## src/rtl/seg7_scan8.sv

```systemverilog
// Eight-digit multiplexed common-anode seven-segment scan driver with per-frame input snapshot.
// Define SEG7_LZ_BLANK_EN to blank leading-zero digits above the highest non-zero nibble.
module seg7_scan8 #(
  parameter int unsigned REFRESH_DIV = 100000
) (
  input  logic        CLK,
  input  logic        rst_n,
  input  logic [31:0] iData,
  input  logic [7:0]  iDigitEn,
  input  logic [7:0]  iDp,
  output logic [6:0]  oSeg,
  output logic        oDp,
  output logic [7:0]  oAn
);

  localparam logic [19:0] CNT_MAX = 20'(REFRESH_DIV - 1);

  logic [19:0] cnt_q, cnt_d;
  logic [2:0]  idx_q, idx_d;
  logic [31:0] data_q, data_d;
  logic [7:0]  en_q, en_d;
  logic [7:0]  dpm_q, dpm_d;
  logic [7:0]  an_q, an_d;
  logic [6:0]  seg_q, seg_d;
  logic        pt_q, pt_d;

  logic        wrap;
  logic        frame_end;
  logic [3:0]  nib;
  logic [6:0]  glyph;
  logic        lit;
`ifdef SEG7_LZ_BLANK_EN
  logic [2:0]  hi;
`endif

  always_comb begin
    wrap      = (cnt_q == CNT_MAX);
    frame_end = wrap && (idx_q == 3'd7);
    cnt_d     = wrap ? '0 : cnt_q + 20'd1;
    idx_d     = wrap ? idx_q + 3'd1 : idx_q;
    // Shadows only move at the 7->0 wrap so a frame never shows mixed data.
    data_d    = frame_end ? iData    : data_q;
    en_d      = frame_end ? iDigitEn : en_q;
    dpm_d     = frame_end ? iDp      : dpm_q;
  end

  always_comb begin
    nib = data_q[4*idx_q +: 4];
    case (nib)
      4'h0:    glyph = 7'b1000000;
      4'h1:    glyph = 7'b1111001;
      4'h2:    glyph = 7'b0100100;
      4'h3:    glyph = 7'b0110000;
      4'h4:    glyph = 7'b0011001;
      4'h5:    glyph = 7'b0010010;
      4'h6:    glyph = 7'b0000010;
      4'h7:    glyph = 7'b1111000;
      4'h8:    glyph = 7'b0000000;
      4'h9:    glyph = 7'b0010000;
      4'hA:    glyph = 7'b0001000;
      4'hB:    glyph = 7'b0000011;
      4'hC:    glyph = 7'b1000110;
      4'hD:    glyph = 7'b0100001;
      4'hE:    glyph = 7'b0000110;
      default: glyph = 7'b0001110;
    endcase
  end

`ifdef SEG7_LZ_BLANK_EN
  always_comb begin
    hi = 3'd0;
    for (int unsigned i = 0; i < 8; i++) begin
      if (data_q[4*i +: 4] != 4'h0) hi = 3'(i);
    end
    lit = en_q[idx_q] && (idx_q <= hi);
  end
`else
  always_comb begin
    lit = en_q[idx_q];
  end
`endif

  always_comb begin
    an_d  = '1;
    seg_d = '1;
    pt_d  = 1'b1;
    if (lit) begin
      an_d  = ~(8'b1 << idx_q);
      seg_d = glyph;
      pt_d  = ~dpm_q[idx_q];
    end
  end

  always_ff @(posedge CLK or negedge rst_n) begin
    if (!rst_n) begin
      cnt_q  <= '0;
      idx_q  <= '0;
      data_q <= '0;
      en_q   <= '0;
      dpm_q  <= '0;
      an_q   <= '1;
      seg_q  <= '1;
      pt_q   <= 1'b1;
    end else begin
      cnt_q  <= cnt_d;
      idx_q  <= idx_d;
      data_q <= data_d;
      en_q   <= en_d;
      dpm_q  <= dpm_d;
      an_q   <= an_d;
      seg_q  <= seg_d;
      pt_q   <= pt_d;
    end
  end

  assign oAn  = an_q;
  assign oSeg = seg_q;
  assign oDp  = pt_q;

endmodule

```

## config.mk

```make
export PLATFORM = ihp-sg13g2
export DESIGN_NAME = seg7_scan8
export DESIGN_NICKNAME = d
export VERILOG_FILES = /design/src/rtl/seg7_scan8.sv
export SDC_FILE = /design/constraint.sdc
export NUM_CORES = 1
export LEC_CHECK = 0
export BUFFER_PORTS_ARGS = -buffer_cell sg13g2_buf_2
export CELL_PAD_IN_SITES_DETAIL_PLACEMENT = 0
export CELL_PAD_IN_SITES_GLOBAL_PLACEMENT = 1
export CORE_UTILIZATION = 36
export DETAILED_ROUTE_END_ITERATION = 8
export GPL_ROUTABILITY_DRIVEN = 0
export GPL_TIMING_DRIVEN = 1
export PLACE_DENSITY_LB_ADDON = 0.1
export REMOVE_ABC_BUFFERS = 1
export SYNTH_ARGS = -nofsm -noshare
export SYNTH_HDL_FRONTEND = slang
export SYNTH_SLANG_ARGS = --single-unit
```

## constraint.sdc

```tcl
create_clock -name CLK -period 2.3 [get_ports CLK]
set_clock_uncertainty 0.2 [all_clocks]
set_input_delay 0.46 -clock CLK [delete_from_list [all_inputs] [get_ports CLK]]
set_output_delay 0.46 -clock CLK [all_outputs]
set_load 0.01 [all_outputs]
```

## ihp-sg13g2_excerpts/config.mk

```make
# Excerpt of ihp-sg13g2/config.mk
# The design's config.mk overrides what is set with ?=.
export DONT_USE_CELLS += \
sg13g2_lgcp_1 \
sg13g2_sighold \
sg13g2_slgcp_1 \
sg13g2_dfrbp_2
export IO_PLACER_V ?= Metal2
export IO_PLACER_H ?= Metal3
export CORE_MARGIN ?= 17.5
export PLACE_DENSITY ?= 0.65
export MIN_ROUTING_LAYER    ?= Metal2
export MAX_ROUTING_LAYER    ?= Metal5
```

## ihp-sg13g2_excerpts/tech.lef

```lef
# Excerpt of ihp-sg13g2/lef/sg13g2_tech.lef
LAYER Metal2
  TYPE ROUTING ;
  DIRECTION VERTICAL ;
  PITCH 0.48 ;
  WIDTH 0.20 ;
END Metal2
LAYER Metal3
  TYPE ROUTING ;
  DIRECTION HORIZONTAL ;
  PITCH 0.42 ;
  WIDTH 0.20 ;
END Metal3
LAYER Metal4
  TYPE ROUTING ;
  DIRECTION VERTICAL ;
  PITCH 0.48 ;
  WIDTH 0.20 ;
END Metal4
LAYER Metal5
  TYPE ROUTING ;
  DIRECTION HORIZONTAL ;
  PITCH 0.42 ;
  WIDTH 0.20 ;
END Metal5
# Excerpt of ihp-sg13g2/lef/sg13g2_stdcell.lef
SITE CoreSite
  CLASS CORE ;
  SIZE 0.48 BY 3.78 ;
END CoreSite
```

## ihp-sg13g2_excerpts/setRC.tcl

```tcl
# Excerpt of ihp-sg13g2/setRC.tcl
# Resistance in kohm and capacitance in pF, per um of wire. Final timing uses extracted values instead.
set_layer_rc -layer Metal2 -resistance 2.53519E-03 -capacitance 1.69121E-04
set_layer_rc -layer Metal3 -resistance 1.54329E-03 -capacitance 1.82832E-04
set_layer_rc -layer Metal4 -resistance 6.31424E-04 -capacitance 1.66454E-04
set_layer_rc -layer Metal5 -resistance 6.84051E-04 -capacitance 8.57431E-05
set_wire_rc -signal -resistance 2.07259E-03 -capacitance 1.73072E-04
set_wire_rc -clock -resistance 2.48603E-03 -capacitance 1.44812E-04
```

## ihp-sg13g2_excerpts/cells.lib

```liberty
/* Excerpt of the cell library that the flow read, with its values unchanged. Cells: for some kinds
   of gate, the type with the most total area after synthesis (run 1). Some cells of the worst setup
   path after synthesis (run 1) are included. Some of that path's arcs have their delay table, in
   full. Of an arc's conditions, only those that set its delay on the path are kept. Other cells,
   attributes and tables are omitted. */
/* ihp-sg13g2/lib/sg13g2_stdcell_typ_1p20V_25C.lib */
library (sg13g2_stdcell_typ_1p20V_25C) {
  delay_model : table_lookup;
  capacitive_load_unit (1,pf);
  leakage_power_unit : "1pW";
  time_unit : "1ns";
  voltage_unit : "1V";
  input_threshold_pct_fall : 50;
  input_threshold_pct_rise : 50;
  nom_temperature : 25;
  nom_voltage : 1.2;
  output_threshold_pct_fall : 50;
  output_threshold_pct_rise : 50;
  slew_lower_threshold_pct_fall : 20;
  slew_lower_threshold_pct_rise : 20;
  slew_upper_threshold_pct_fall : 80;
  slew_upper_threshold_pct_rise : 80;
  operating_conditions (sg13g2_stdcell_typ_1p20V_25C) {
    process : 1;
    temperature : 25;
    voltage : 1.2;
  }
  lu_table_template (TIMING_DELAY_7x7ds1) {
    variable_1 : input_net_transition;
    variable_2 : total_output_net_capacitance;
  }
  cell (sg13g2_buf_16) {
    area : 45.36;
    cell_leakage_power : 1385.39;
    pin (X) {
      direction : "output";
      function : "A";
      timing () {
        related_pin : "A";
        timing_sense : positive_unate;
        timing_type : combinational;
        cell_rise (TIMING_DELAY_7x7ds1) {
          index_1 ("0.0186, 0.0966, 0.174, 0.3294, 0.6408, 1.263, 2.5074");
          index_2 ("0.001, 0.3744, 0.624, 1.0368, 1.728, 2.88, 4.8");
          values ( \
            "0.0559696, 0.129942, 0.174003, 0.246122, 0.366899, 0.567565, 0.901839", \
            "0.09361, 0.168776, 0.212744, 0.284899, 0.405533, 0.606663, 0.940961", \
            "0.118026, 0.195208, 0.238981, 0.311206, 0.431669, 0.632459, 0.966917", \
            "0.153532, 0.234971, 0.278392, 0.350112, 0.470125, 0.670778, 1.00496", \
            "0.20233, 0.294003, 0.336776, 0.408536, 0.527923, 0.72739, 1.06152", \
            "0.267844, 0.375442, 0.419163, 0.490642, 0.60992, 0.808407, 1.14129", \
            "0.357741, 0.487835, 0.534002, 0.609052, 0.728364, 0.926306, 1.25873" \
          );
        }
      }
    }
    pin (A) {
      direction : "input";
      capacitance : 0.0170499;
      rise_capacitance : 0.0173358;
      fall_capacitance : 0.016764;
    }
  }
  cell (sg13g2_dfrbpq_1) {
    area : 48.9888;
    cell_leakage_power : 510.516;
    pin (Q) {
      direction : "output";
      function : "IQ";
      timing () {
        related_pin : "CLK";
        timing_sense : non_unate;
        timing_type : rising_edge;
        cell_rise (TIMING_DELAY_7x7ds1) {
          index_1 ("0.0186, 0.0966, 0.174, 0.3294, 0.6408, 1.263, 2.5074");
          index_2 ("0.001, 0.0234, 0.039, 0.0648, 0.108, 0.18, 0.3");
          values ( \
            "0.156312, 0.221556, 0.264872, 0.336742, 0.456284, 0.655461, 0.98727", \
            "0.193883, 0.259702, 0.303134, 0.374646, 0.494267, 0.693571, 1.02603", \
            "0.219552, 0.28525, 0.328671, 0.400172, 0.519756, 0.718981, 1.05283", \
            "0.258003, 0.323679, 0.367198, 0.438686, 0.558207, 0.75734, 1.0894", \
            "0.313349, 0.378983, 0.422406, 0.494019, 0.613563, 0.812697, 1.14462", \
            "0.389671, 0.455303, 0.498808, 0.570266, 0.689911, 0.889149, 1.22102", \
            "0.492522, 0.55849, 0.601935, 0.673454, 0.793027, 0.992345, 1.32417" \
          );
        }
      }
    }
    pin (CLK) {
      direction : "input";
      capacitance : 0.00276968;
      rise_capacitance : 0.00296935;
      fall_capacitance : 0.00253673;
    }
    pin (D) {
      direction : "input";
      capacitance : 0.00141962;
      rise_capacitance : 0.00140953;
      fall_capacitance : 0.00142972;
    }
    pin (RESET_B) {
      direction : "input";
      capacitance : 0.00508666;
      rise_capacitance : 0.00509659;
      fall_capacitance : 0.00507838;
    }
    ff (IQ,IQN) {
      clear : "RESET_B'";
      clocked_on : "CLK";
      next_state : "D";
    }
  }
  cell (sg13g2_inv_1) {
    area : 5.4432;
    cell_leakage_power : 63.0032;
    pin (Y) {
      direction : "output";
      function : "!(A)";
    }
    pin (A) {
      direction : "input";
      capacitance : 0.00286745;
      rise_capacitance : 0.0029192;
      fall_capacitance : 0.00281571;
    }
  }
  cell (sg13g2_mux2_1) {
    area : 18.144;
    cell_leakage_power : 246.339;
    pin (X) {
      direction : "output";
      function : "(!S*A0)+(S*A1)";
      timing () {
        related_pin : "S";
        timing_sense : negative_unate;
        timing_type : combinational;
        when : "(A0 * !A1)";
        cell_fall (TIMING_DELAY_7x7ds1) {
          index_1 ("0.0186, 0.0966, 0.174, 0.3294, 0.6408, 1.263, 2.5074");
          index_2 ("0.001, 0.0234, 0.039, 0.0648, 0.108, 0.18, 0.3");
          values ( \
            "0.138607, 0.204684, 0.240811, 0.299048, 0.395457, 0.555442, 0.821987", \
            "0.171992, 0.237997, 0.274246, 0.332492, 0.428918, 0.58914, 0.855724", \
            "0.193266, 0.259153, 0.295551, 0.353757, 0.450214, 0.610351, 0.876965", \
            "0.223782, 0.289763, 0.326061, 0.384371, 0.480781, 0.640974, 0.90745", \
            "0.268417, 0.334422, 0.370815, 0.429111, 0.525507, 0.685743, 0.952196", \
            "0.330238, 0.396961, 0.433315, 0.491585, 0.588106, 0.748273, 1.01484", \
            "0.412935, 0.481315, 0.517845, 0.576458, 0.672935, 0.833431, 1.0999" \
          );
        }
      }
    }
    pin (A0) {
      direction : "input";
      capacitance : 0.00278055;
      rise_capacitance : 0.00282301;
      fall_capacitance : 0.00273808;
    }
    pin (A1) {
      direction : "input";
      capacitance : 0.00288461;
      rise_capacitance : 0.0029269;
      fall_capacitance : 0.00284232;
    }
    pin (S) {
      direction : "input";
      capacitance : 0.00505031;
      rise_capacitance : 0.00509659;
      fall_capacitance : 0.00500403;
    }
  }
  cell (sg13g2_xnor2_1) {
    area : 14.5152;
    cell_leakage_power : 194.767;
    pin (Y) {
      direction : "output";
      function : "!(A^B)";
    }
    pin (A) {
      direction : "input";
      capacitance : 0.00562179;
      rise_capacitance : 0.00565498;
      fall_capacitance : 0.0055886;
    }
    pin (B) {
      direction : "input";
      capacitance : 0.00508831;
      rise_capacitance : 0.00510961;
      fall_capacitance : 0.00506701;
    }
  }
}
```

## Cells and area after synthesis (run 1), for the excerpt's cell types

Cells by type:

| cell type | number | total area (um^2) |
|---|---|---|
| dfrbpq_1 | 87 | 4262.0 |
| mux2_1 | 46 | 834.6 |
| xnor2_1 | 14 | 203.2 |
| inv_1 | 32 | 174.2 |
| buf_16 | 3 | 136.1 |
| other types (24) | 117 | 1669.2 |
| all cells | 299 | 7279.4 |

## Slew, load and delay along the worst setup path after synthesis (run 1)

Ideal clock, no wire load.

- Path type: register -> register
- Clock arrival at the launching flip-flop: 0.0000 ns

Arcs:

| cell type | arc | edge in and out | input transition (ns) | fanout | load (pF) | cell delay (ns) |
|---|---|---|---|---|---|---|
| dfrbpq_1 | CLK->Q | rise->rise | 0.0000 | 6 | 0.0198 | 0.2021 |
| and4_1 | C->X | rise->rise | 0.0895 | 1 | 0.0031 | 0.1693 |
| nand4_1 | D->Y | rise->fall | 0.0396 | 2 | 0.0083 | 0.1479 |
| nor3_2 | C->Y | fall->rise | 0.1339 | 9 | 0.0289 | 0.2111 |
| and4_1 | D->X | rise->rise | 0.2221 | 1 | 0.0087 | 0.2272 |
| buf_8 | A->X | rise->rise | 0.0624 | 3 | 0.0348 | 0.0904 |
| buf_16 | A->X | rise->rise | 0.0325 | 10 | 0.0754 | 0.0775 |
| buf_16 | A->X | rise->rise | 0.0331 | 10 | 0.0510 | 0.0729 |
| mux2_1 | S->X | rise->fall | 0.0272 | 1 | 0.0014 | 0.1436 |

- Data arrival time: 1.3420 ns
- Data required time: 1.9783 ns
- Setup slack: 0.6363 ns

==> flow_summary.json, run 1 <==
{
  "run_status": "finished with violations",
  "violations": "fanout limit",
  "route.detailed.drc": 0,
  "max-clock-path-buffers": 2,
  "min_path_cells": 1,
  "worstPathBufferInverterCount": 2,
  "clock_tree.htree_level_count": 4,
  "vdd_drop_max_mv": 4.72,
  "worst_skew_pair.late_latency_ps": 290,
  "grt_antenna_before_repair": 0,
  "timing.critical_path.from_type": "flop",
  "synth_top_cell_by_area": "sg13g2_dfrbpq_1",
  "fill_count": 1185,
  "min-delay-start": "cnt_q[3]",
  "clk_pin_slew_worst_paths_ps": 30,
  "final_layout_size_suffix_gt1_share_pct": 23.8,
  "internal_power_of_the_cells_mw": 3.12,
  "achievable-frequency_mhz": 558,
  "rsz0062_at_grt": "no",
  "totalPowerFinal_mw": 3.61,
  "routed-via-count": 2434,
  "period_minus_slack_ps": 1790,
  "synth_commonest_cells": "87 x sg13g2_dfrbpq_1, 46 x sg13g2_mux2_1, 32 x sg13g2_inv_1",
  "setup_total_negative_slack_ps": 0,
  "placedCellCount": 386,
  "yosysWarnings": 1,
  "drtPass1Iterations": 4,
  "switching_share_pct": 13.8,
  "syn_area_um2": 7280,
  "register_area_share_after_synthesis_pct": 58.5,
  "postCtsSetupRepairBufs": 0,
  "post-place-ws_ps": 491,
  "cts.repair.resized": 0,
  "cts.hold.buffers_added": 0,
  "cp_slowest_cell": "sg13g2_and4_1",
  "finish.cell_count_without_fillers": 412,
  "drt-metal2-wl_mm": 6.13,
  "detail_route.wirelength_mm": 12.0,
  "grt_overflow": 0,
  "netlist.area_leader.share_pct": 58.5,
  "average_wire_length_per_cell_after_detail_routing_um": 29.1,
  "row_count": 37,
  "hold_class": "flop to flop",
  "origin_of_the_critical_flop_to_flop_path": "cnt_q[15]",
  "floorplan.initialDensity_pct": 36.8,
  "crit_required_ps": 2280,
  "grt_use_total_pct": 5.54,
  "synthesis.area_per_instance_um2": 24.3,
  "numCtsBuffers": 17,
  "fanout_violations": 1,
  "metal4RoutedLength_um": 30,
  "setup_viol_count_final": 0,
  "static_leakage_nw": 746,
  "metal3WireLength_mm": 5.80,
  "tap_cells": 0,
  "cts_sinks": 87,
  "rrSetupSlack_ps": 510,
  "route.antenna.remaining_nets": 0,
  "ys_top_cells_by_area": "sg13g2_dfrbpq_1 59%, sg13g2_mux2_1 11%, sg13g2_mux4_1 6.3%",
  "worst_path_dominant_cell_family": "simple AND/OR/NAND/NOR gates",
  "share_seq_of_total_power_pct": 56.4,
  "clk_root_buffer_cell": "sg13g2_buf_8",
  "syn_inst": 299,
  "power_switching_uw": 497,
  "path_class": "flop to flop",
  "combPwrFrac_pct": 1.5,
  "synth_flop_cell": "sg13g2_dfrbpq_1",
  "postSynthRegisterBits": 87,
  "io-pin-count": 66,
  "max_cap_viol_count": 0,
  "hold_viol_final": 0,
  "drt-initial-drc-count": 106,
  "endpoint_kind": "flop",
  "dpl_wire_length_mm": 9.25,
  "timing.critical_path.slowest_cell_delay_ps": 260,
  "fp.coreArea_um2": 19800,
  "ys_types": 29,
  "critical-path-top-cell-by-count": "sg13g2_and4_1",
  "hold_end": "cnt_q[3]",
  "tritoncts": "built",
  "maximum_number_of_pins_on_one_net_before_global_route_repair": 17,
  "critPathArrivalTime_ps": 1770,
  "detail_route.vias_per_cell": 5.91,
  "yosysMostFrequentCell": "sg13g2_dfrbpq_1",
  "pwr-share-clk_pct": 42.1,
  "finalCritPeriodShare_pct": 77.9,
  "grt_pass1_wl_mm": 19.1,
  "area.growth.synth_to_final_pct": 19.1,
  "worst_r2r_path_depth": 7,
  "n_antenna_cell": 0,
  "post-route-worst-setup-slack_ps": 508,
  "pins_over_their_slew_limit": 0,
  "worst_hold_slack_ps": 77.5,
  "die_h_um": 177,
  "number_of_global_route_vias_before_repair": 2842,
  "die_area_um2": 31400,
  "timing.rr.end": "data_q[13]",
  "die-width_um": 177,
  "power_density_over_the_cells_nw_per_um2": 417,
  "tightestPinTransition_ps": 335,
  "io_buffer_count": 65,
  "timing.slew.headroom_pct": 86.6,
  "critical_path.cell_chain": "and4_1 > nand4_1 > nor3_2 > and4_1 > buf_4 > buf_2 > mux2_2",
  "worst-path-max-fanout": 8,
  "layout.nets": 455
}
## per-stage QoR
stage          area, um^2  util, %
2_1_floorplan        7010        -
3_3_place_gp         7870     39.8
3_5_place_dp         7870     39.8
4_1_cts              8670     43.8
5_1_grt              8670     43.8
6_report             8670     43.8
## kinds of logic (layout without fill, tap and decap cells)
kind of cell,count (synthesis),in the layout,synth area share [%]
multiplexers,66,66,19.9
AND/OR/NAND/NOR,66,66,9.15
flip-flops,87,87,58.5
XOR/XNOR,21,21,4.19
AO/OA/AOI/OAI,13,13,2.07
buffers and inverters,46,159,6.11
## cells in the final DEF (no fill, tap or decap), types with 7 or more instances in the layout
cell type,n
sg13g2_mux4_1,12
sg13g2_mux2_2,8
sg13g2_buf_2,68
sg13g2_xnor2_1,14
sg13g2_dfrbpq_1,87
sg13g2_mux2_1,46
sg13g2_nand2_1,11
sg13g2_buf_1,32
sg13g2_xor2_1,7
sg13g2_inv_1,41
sg13g2_and4_1,9
sg13g2_nor2_1,10
sg13g2_buf_16,16
## power groups by stage
| stage | registers (mW) | logic, mW | clock network (mW) |
|---|---|---|---|
| final | 2.04 | 0.0541 | 1.52 |
| after global routing | 2.04 | 0.0600 | 1.62 |
| after CTS | 2.04 | 0.0559 | 1.56 |
| after detailed placement | 2.06 | 0.0558 | 0 |
| after global placement | 2.06 | 0.0558 | 0 |
| after floorplan | 2.06 | 0.0000311 | 0 |
## routing by layer
metal / up-vias / GRT usage, % / share of wire (%)
Metal1: 1351 / - / -
Metal2: 1074 / 13.1 / 51
Metal3: 7 / 9.40 / 48
Metal4: 2 / 0 / 0.25
Metal5: - / 0 / 0.092
## cell type report
class                   count  area [um^2]  share of cell area, %
clock buffers              17          749                   8.64
flip-flops and latches     87         4260                   49.2
inverters                  32          174                   2.01
multi-input cells         166         2570                   29.7
repair buffers            101          864                   9.96
clock inverters             9         49.0                  0.565
## sequential cells by signal, summed over array words and instances (netlist names)
name	cells
en_q	8
oAn	8
idx_q	3
data_q	32
oDp	1
oSeg	7
cnt_q	20
dpm_q	8
## worst register-to-register path: stages (launching register included)
cell             delay [ps]
sg13g2_dfrbpq_1         230
sg13g2_and4_1           180
sg13g2_nand4_1          170
sg13g2_nor3_2           110
sg13g2_and4_1           260
sg13g2_buf_4            160
sg13g2_buf_2            160
sg13g2_mux2_2           200
## worst max path at each step
stage,from,to,slack [ps],cells past startpoint
after global placement,cnt_q[15],data_q[12],510,7
final,cnt_q[15],data_q[13],510,7
after floorplan,cnt_q[15],data_q[10],10,5
after CTS,cnt_q[15],data_q[13],480,7
after detailed placement,cnt_q[15],data_q[13],490,7
after global routing,cnt_q[15],data_q[9],320,7
No activity file was read; power rests on OpenSTA's default activity.
==> run 2, diff against run 1 <==
==> constraint.sdc (replaced) <==
create_clock -name CLK -period 1.7 [get_ports CLK]
set_clock_uncertainty 0.2 [all_clocks]
set_input_delay 0.34 -clock CLK [delete_from_list [all_inputs] [get_ports CLK]]
set_output_delay 0.34 -clock CLK [all_outputs]
set_load 0.01 [all_outputs]
==> run 2 against run 1 <==
  * The flow still finishes with violations (fanout limit)
  * Non-clock buffer count grew 22
  * Final area increased by 4.0%
  * Sequential cell count stayed put
  * Register-to-register slack lost 430 ps
  * Clock power up 35%
  * Final cell count is 5.3% higher
  * First-iteration DRC count fell by 16%
  * Utilization increased by 1.7 points
  * Critical path depth grew 1
  * Critical path type unchanged
  * Largest cell class unchanged
  * Highest routed layer is now Metal4
==> flow_summary.json, run 2 (synthesis results as in run 1) <==
{
  "run_status": "finished with violations",
  "violations": "fanout limit",
  "timing.critical_path.from_type": "flop",
  "clk_pin_slew_worst_paths_ps": 30,
  "pins_over_their_slew_limit": 0,
  "finalCritPeriodShare_pct": 95.7,
  "static_leakage_nw": 731,
  "hold_viol_final": 0,
  "worst_hold_slack_ps": 29.8,
  "io_buffer_count": 65,
  "largest_register_ffs": 32,
  "io-pin-count": 66,
  "setup_total_negative_slack_ps": 0,
  "switching_share_pct": 13.7,
  "cp_slowest_cell": "sg13g2_and4_2",
  "finalCoreUtilization_pct": 45.5,
  "dpl_wire_length_mm": 9.48,
  "die_h_um": 177,
  "worst_skew_pair.late_latency_ps": 300,
  "timing.slew.headroom_pct": 90.6,
  "cts_sinks": 87,
  "fill_count": 1158,
  "sequential_cell_area_um2": 4260,
  "combPwrFrac_pct": 1.7,
  "numCtsBuffers": 17,
  "maximum_number_of_pins_on_one_net_before_global_route_repair": 17,
  "detail_route.vias_per_cell": 5.88,
  "clk_root_buffer_cell": "sg13g2_buf_8",
  "drt-initial-drc-count": 89,
  "layout.nets": 477,
  "n_antenna_cell": 0,
  "number_of_global_route_vias_before_repair": 2977,
  "max_cap_viol_count": 0,
  "route.detailed.drc": 0,
  "multi_input_comb_area_um2": 2580,
  "pwr-share-clk_pct": 41.9,
  "hold_class": "input pin to flop",
  "average_wire_length_per_cell_after_detail_routing_um": 27.8,
  "crit_required_ps": 1680,
  "route.top_layer_used": "Metal4",
  "share_seq_of_total_power_pct": 56.4,
  "tritoncts": "built",
  "row_count": 37,
  "path_class": "flop to flop",
  "drt-metal2-wl_mm": 6.28,
  "final_layout_size_suffix_gt1_share_pct": 27.6,
  "fp.coreArea_um2": 19800,
  "die-width_um": 177,
  "route.antenna.remaining_nets": 0,
  "endpoint_kind": "flop",
  "area.growth.synth_to_final_pct": 23.8,
  "grt_use_total_pct": 5.62,
  "grt_overflow": 0,
  "max-clock-path-buffers": 2,
  "achievable-frequency_mhz": 615,
  "critPathArrivalTime_ps": 1600,
  "layout.cells.most_common_list": "87 x sg13g2_dfrbpq_1, 79 x sg13g2_buf_2, 45 x sg13g2_mux2_1, 41 x sg13g2_inv_1, 31 x sg13g2_buf_1",
  "drtPass1Iterations": 4,
  "power_switching_uw": 669,
  "timing.critical_path.slowest_cell_delay_ps": 230,
  "period_minus_slack_ps": 1630,
  "grt_antenna_before_repair": 0,
  "metal4RoutedLength_um": 41,
  "tap_cells": 0,
  "worst-path-max-fanout": 8,
  "clock_tree.htree_level_count": 4,
  "largestRegisters": "data_q (32), cnt_q (20)",
  "most_flop_heavy_register": "data_q",
  "vdd_drop_max_mv": 4.02,
  "die_area_um2": 31400,
  "worst_path_dominant_cell_family": "simple AND/OR/NAND/NOR gates",
  "grt_pass1_wl_mm": 19.3,
  "floorplan.initialDensity_pct": 36.8,
  "internal_power_of_the_cells_mw": 4.23,
  "critical_path.cell_chain": "nor4_2 > nand4_1 > buf_2 > nor3_2 > and4_2 > buf_8 > buf_2 > mux2_1",
  "critical-path-top-cell-by-count": "sg13g2_buf_2",
  "detail_route.wirelength_mm": 12.1,
  "metal3WireLength_mm": 5.76,
  "fanout_violations": 1,
  "layout_commonest_cell": "sg13g2_dfrbpq_1",
  "setup_viol_count_final": 0,
  "worstPathBufferInverterCount": 3,
  "power_density_over_the_cells_nw_per_um2": 543,
  "tightestPinTransition_ps": 236,
  "routed-via-count": 2553
}
==> run 2: cell count changes in the layout (fill, tap and decap cells not counted), moves of 2 or more <==
cell                  change
sg13g2_buf_8              +7
sg13g2_and4_2             +2
sg13g2_dlygate4sd3_1      +4
sg13g2_buf_2             +11
sg13g2_and4_1             -2
==> run 2: layout make-up <==
class | instances | share of cell area (%)
clock buffer | 17 | 8.31
clock inverter | 9 | 0.543
inverter | 32 | 1.93
multi-input combinational | 166 | 28.6
sequential | 87 | 47.3
timing repair buffer | 123 | 13.3
==> run 2: worst reg2reg max path, stage delays in order (launching register included) <==
cell and delay [ps]:
sg13g2_dfrbpq_1 190, sg13g2_nor4_2 170, sg13g2_nand4_1 150, sg13g2_buf_2 120
sg13g2_nor3_2 80, sg13g2_and4_2 230, sg13g2_buf_8 100, sg13g2_buf_2 110
sg13g2_mux2_1 160
==> run 2: final timing paths <==
kind                            from    endpoint  slack, ps  cells after the start
max                        cnt_q[19]  data_q[26]         70                      8
min                         iData[0]   data_q[0]         30                      2
max reg2reg                cnt_q[19]  data_q[26]         70                      8
min reg2reg                 cnt_q[3]    cnt_q[3]         80                      1
max in group asynchronous      rst_n    cnt_q[8]        820                      3
min in group asynchronous      rst_n  data_q[22]         90                      1
==> run 2: power groups by stage <==
stage	sequential (mW)	combinational, mW	clock (mW)
2_1_floorplan	2.79	0.0000311	0
3_3_place_gp	2.79	0.0795	0
3_5_place_dp	2.78	0.0798	0
4_1_cts	2.76	0.0801	2.09
5_1_grt	2.76	0.0916	2.18
6_report	2.76	0.0826	2.05
==> run 2: metal layers <==
layer / vias to the layer above / GRT usage [%]
Metal5: - / 0
Metal3: 10 / 9.52
Metal1: 1395 / -
Metal2: 1148 / 13.3
Metal4: 0 / 0
==> run 2: metrics by stage <==
step	cell area [um^2]	setup slack, ps	total power, mW	instances
floorplan	7010	-587	2.79	285
global placement	8120	20.2	2.86	403
detailed placement	8120	11.1	2.86	403
finish	9010	73.3	4.89	434
global route	9010	-14.9	5.03	434
CTS	8920	0.576	4.93	429
==> run 2: what timing repair did <==
item / in CTS / in global routing
resized for setup: 0 / 8
endpoints found under the setup margin: 0 / 40
hold endpoints to repair: 0 / 4
hold buffers: 0 / 4
setup buffers: 0 / 1
==> run 3, diff against run 2 <==
--- a/config.mk
+++ b/config.mk
@@ -5,12 +5,12 @@
 export SDC_FILE = /design/constraint.sdc
 export NUM_CORES = 1
 export LEC_CHECK = 0
+export ABC_AREA = 1
 export BUFFER_PORTS_ARGS = -buffer_cell sg13g2_buf_2
 export CELL_PAD_IN_SITES_DETAIL_PLACEMENT = 0
 export CELL_PAD_IN_SITES_GLOBAL_PLACEMENT = 1
 export CORE_UTILIZATION = 36
 export DETAILED_ROUTE_END_ITERATION = 8
-export GPL_ROUTABILITY_DRIVEN = 0
 export GPL_TIMING_DRIVEN = 1
 export PLACE_DENSITY_LB_ADDON = 0.1
 export REMOVE_ABC_BUFFERS = 1
==> run 3 against run 2 <==
  * The flow finishes with violations (fanout limit, setup timing)
  * Setup slack worse by 120 ps
  * Via count rose by 9.4%
  * Critical path depth rose by 2
  * Die area fell by 3.4%
  * Combinational power rose by 95%
  * Synthesized cell count grew 18%
  * Area after synthesis is 4.2% lower
  * Final area decreased by 2.1%
  * Critical path type unchanged
==> flow_summary.json, run 3 <==
{
  "numCtsBuffers": 17,
  "io_buffer_count": 65,
  "pins_over_their_slew_limit": 0,
  "fp.coreArea_um2": 18900,
  "finalCritPeriodShare_pct": 103,
  "cts_sinks": 87,
  "totalPowerFinal_mw": 5.04,
  "detail_route.vias_per_cell": 5.77,
  "synth_commonest_cells": "87 x sg13g2_dfrbpq_1, 53 x sg13g2_inv_1, 48 x sg13g2_mux2_1",
  "final_layout_size_suffix_gt1_share_pct": 25.8,
  "tightestPinTransition_ps": 214,
  "vdd_drop_max_mv": 3.87,
  "netlist.area_leader.share_pct": 61.1,
  "drt-initial-drc-count": 123,
  "max-clock-path-buffers": 2,
  "endpoint_kind": "flop",
  "synthesis.area_per_instance_um2": 19.8,
  "largest_register_ffs": 32,
  "largestRegisters": "data_q (32), cnt_q (20)",
  "fill_count": 1129,
  "tap_cells": 0,
  "worst_skew_pair.late_latency_ps": 290,
  "rsz0062_at_grt": "yes",
  "floorplan.initialDensity_pct": 36.9,
  "drtPass1Iterations": 4,
  "hold_viol_final": 0,
  "timing.critical_path.from_type": "flop",
  "postSynthRegisterBits": 87,
  "grt_pass1_wl_mm": 21.0,
  "maximum_number_of_pins_on_one_net_before_global_route_repair": 17,
  "most_flop_heavy_register": "data_q",
  "row_count": 36,
  "ys_types": 24,
  "setup_total_negative_slack_ps": -45.5,
  "clk_pin_slew_worst_paths_ps": 30,
  "average_wire_length_per_cell_after_detail_routing_um": 27.2,
  "layout.cells.most_common_list": "84 x sg13g2_dfrbpq_1, 79 x sg13g2_buf_2, 60 x sg13g2_inv_1, 48 x sg13g2_mux2_1, 30 x sg13g2_nor2_1",
  "clk_root_buffer_cell": "sg13g2_buf_8",
  "die_area_um2": 30300,
  "layout_commonest_cell": "sg13g2_dfrbpq_1",
  "path_class": "flop to flop",
  "synth_top_cell_by_area": "sg13g2_dfrbpq_1",
  "finalCoreUtilization_pct": 46.8,
  "static_leakage_nw": 681,
  "post-route-worst-setup-slack_ps": -45.5,
  "dpl_wire_length_mm": 10.0,
  "layout.nets": 527,
  "grt_antenna_before_repair": 0,
  "area.growth.synth_to_final_pct": 26.6,
  "fanout_violations": 1,
  "die-width_um": 174,
  "max_cap_viol_count": 0,
  "run_status": "finished with violations",
  "grt_overflow": 0,
  "tritoncts": "built",
  "achievable-frequency_mhz": 573,
  "routed-via-count": 2792,
  "number_of_global_route_vias_before_repair": 3135,
  "violations": "fanout limit, setup timing",
  "yosysMostFrequentCell": "sg13g2_dfrbpq_1",
  "synth_flop_cell": "sg13g2_dfrbpq_1",
  "clock_tree.htree_level_count": 4,
  "die_h_um": 174,
  "grt_use_total_pct": 6.19,
  "hold_class": "input pin to flop",
  "worst-path-max-fanout": 3,
  "route.antenna.remaining_nets": 0,
  "crit_required_ps": 1670,
  "ys_top_cells_by_area": "sg13g2_dfrbpq_1 61%, sg13g2_mux2_1 12%, sg13g2_inv_1 4.1%",
  "io-pin-count": 66,
  "timing.slew.headroom_pct": 91.4,
  "period_minus_slack_ps": 1750,
  "route.detailed.drc": 0,
  "yosysWarnings": 1,
  "power_density_over_the_cells_nw_per_um2": 571,
  "syn_area_um2": 6970,
  "critPathArrivalTime_ps": 1720,
  "globalplace.congestion": 0.499,
  "setup_viol_count_final": 1,
  "syn_inst": 352,
  "n_antenna_cell": 0,
  "detail_route.wirelength_mm": 13.2,
  "register_area_share_after_synthesis_pct": 61.1
}
==> run 3: cell count changes in the layout (fill, tap and decap cells not counted), moves of 6 or more <==
cell and change:
sg13g2_and4_1 -7, sg13g2_a22oi_1 +18, sg13g2_xor2_1 -6, sg13g2_nor2_1 +20, sg13g2_mux2_2 -9, sg13g2_a21oi_1 +11
sg13g2_inv_1 +19, sg13g2_nand2_1 +10, sg13g2_nand3_1 +7, sg13g2_mux4_1 -12
==> run 3: final cells by class <==
cell class / count / area, um^2 / area share, %
clock buffer: 17 / 749 / 8.49
clock inverter: 9 / 49.0 / 0.555
inverter: 53 / 292 / 3.31
multi-input combinational: 201 / 2380 / 27.0
sequential: 87 / 4270 / 48.3
timing repair buffer: 117 / 1090 / 12.3
==> run 3: path summary, 6_finish.rpt <==
| kind | from | end | slack [ps] | cells after the start |
|---|---|---|---|---|
| max | cnt_q[0] | cnt_q[18] | -50 | 10 |
| min | iData[16] | data_q[16] | 40 | 2 |
| max reg2reg | cnt_q[0] | cnt_q[18] | -50 | 10 |
| min reg2reg | cnt_q[0] | cnt_q[0] | 60 | 1 |
| max in group asynchronous | rst_n | oSeg[2] | 760 | 3 |
| min in group asynchronous | rst_n | data_q[5] | 110 | 1 |
==> run 3: stage by stage <==
step / cells / cell area, um^2 / setup slack (ps) / hold WS, ps
final: 484 / 8830 / -45.5 / 37.2
after detailed placement: 451 / 7880 / -20.8 / 69.8
after global placement: 451 / 7880 / 45.5 / 69.8
after CTS: 479 / 8690 / -1.96 / 10.7
after global routing: 484 / 8830 / -190 / 10.7
after floorplan: 341 / 6890 / -1530 / 58.0
==> run 3: what timing repair did <==
item,in CTS,in global routing
gates resized for setup,2,23
pin swaps,0,6
hold buffers,0,0
setup buffers,2,5
endpoints found under the setup margin,2,44
==> run 3: logic make-up (layout without fill, tap and decap cells) <==
family                 after synthesis  in the layout  share of synthesized area (%)
multiplexers                        48             48                           12.5
XOR/XNOR                            11             11                           2.29
AO/OA/AOI/OAI                       41             41                           6.37
flip-flops                          87             87                           61.1
buffers and inverters               64            196                           5.28
AND/OR/NAND/NOR                    101            101                           12.4
==> run 3: routing by layer <==
metal | vias to the layer above | share of wire (%) | global-route usage (%) | wire, um
Metal1 | 1517 | - | - | -
Metal2 | 1271 | 53 | 14.9 | 6960
Metal3 | 4 | 47 | 10.3 | 6180
Metal4 | 0 | 0.21 | 0 | 27
Metal5 | - | 0 | 0 | 0
==> run 3: worst max-delay path, stage by stage, from the launching register on <==
cell,delay (ps)
sg13g2_dfrbpq_2,190
sg13g2_nand2_2,60
sg13g2_nor3_2,90
sg13g2_nand4_1,150
sg13g2_nor3_2,100
sg13g2_nand4_1,190
sg13g2_nor3_2,120
sg13g2_nand3_1,170
sg13g2_nor3_2,150
sg13g2_buf_1,110
sg13g2_xnor2_1,80
==> run 3: where the power goes <==
part	internal (mW)	total, mW	switching [mW]
sequential	2.79	2.81	0.0211
clock	1.42	2.07	0.646
combinational	0.0829	0.161	0.0777
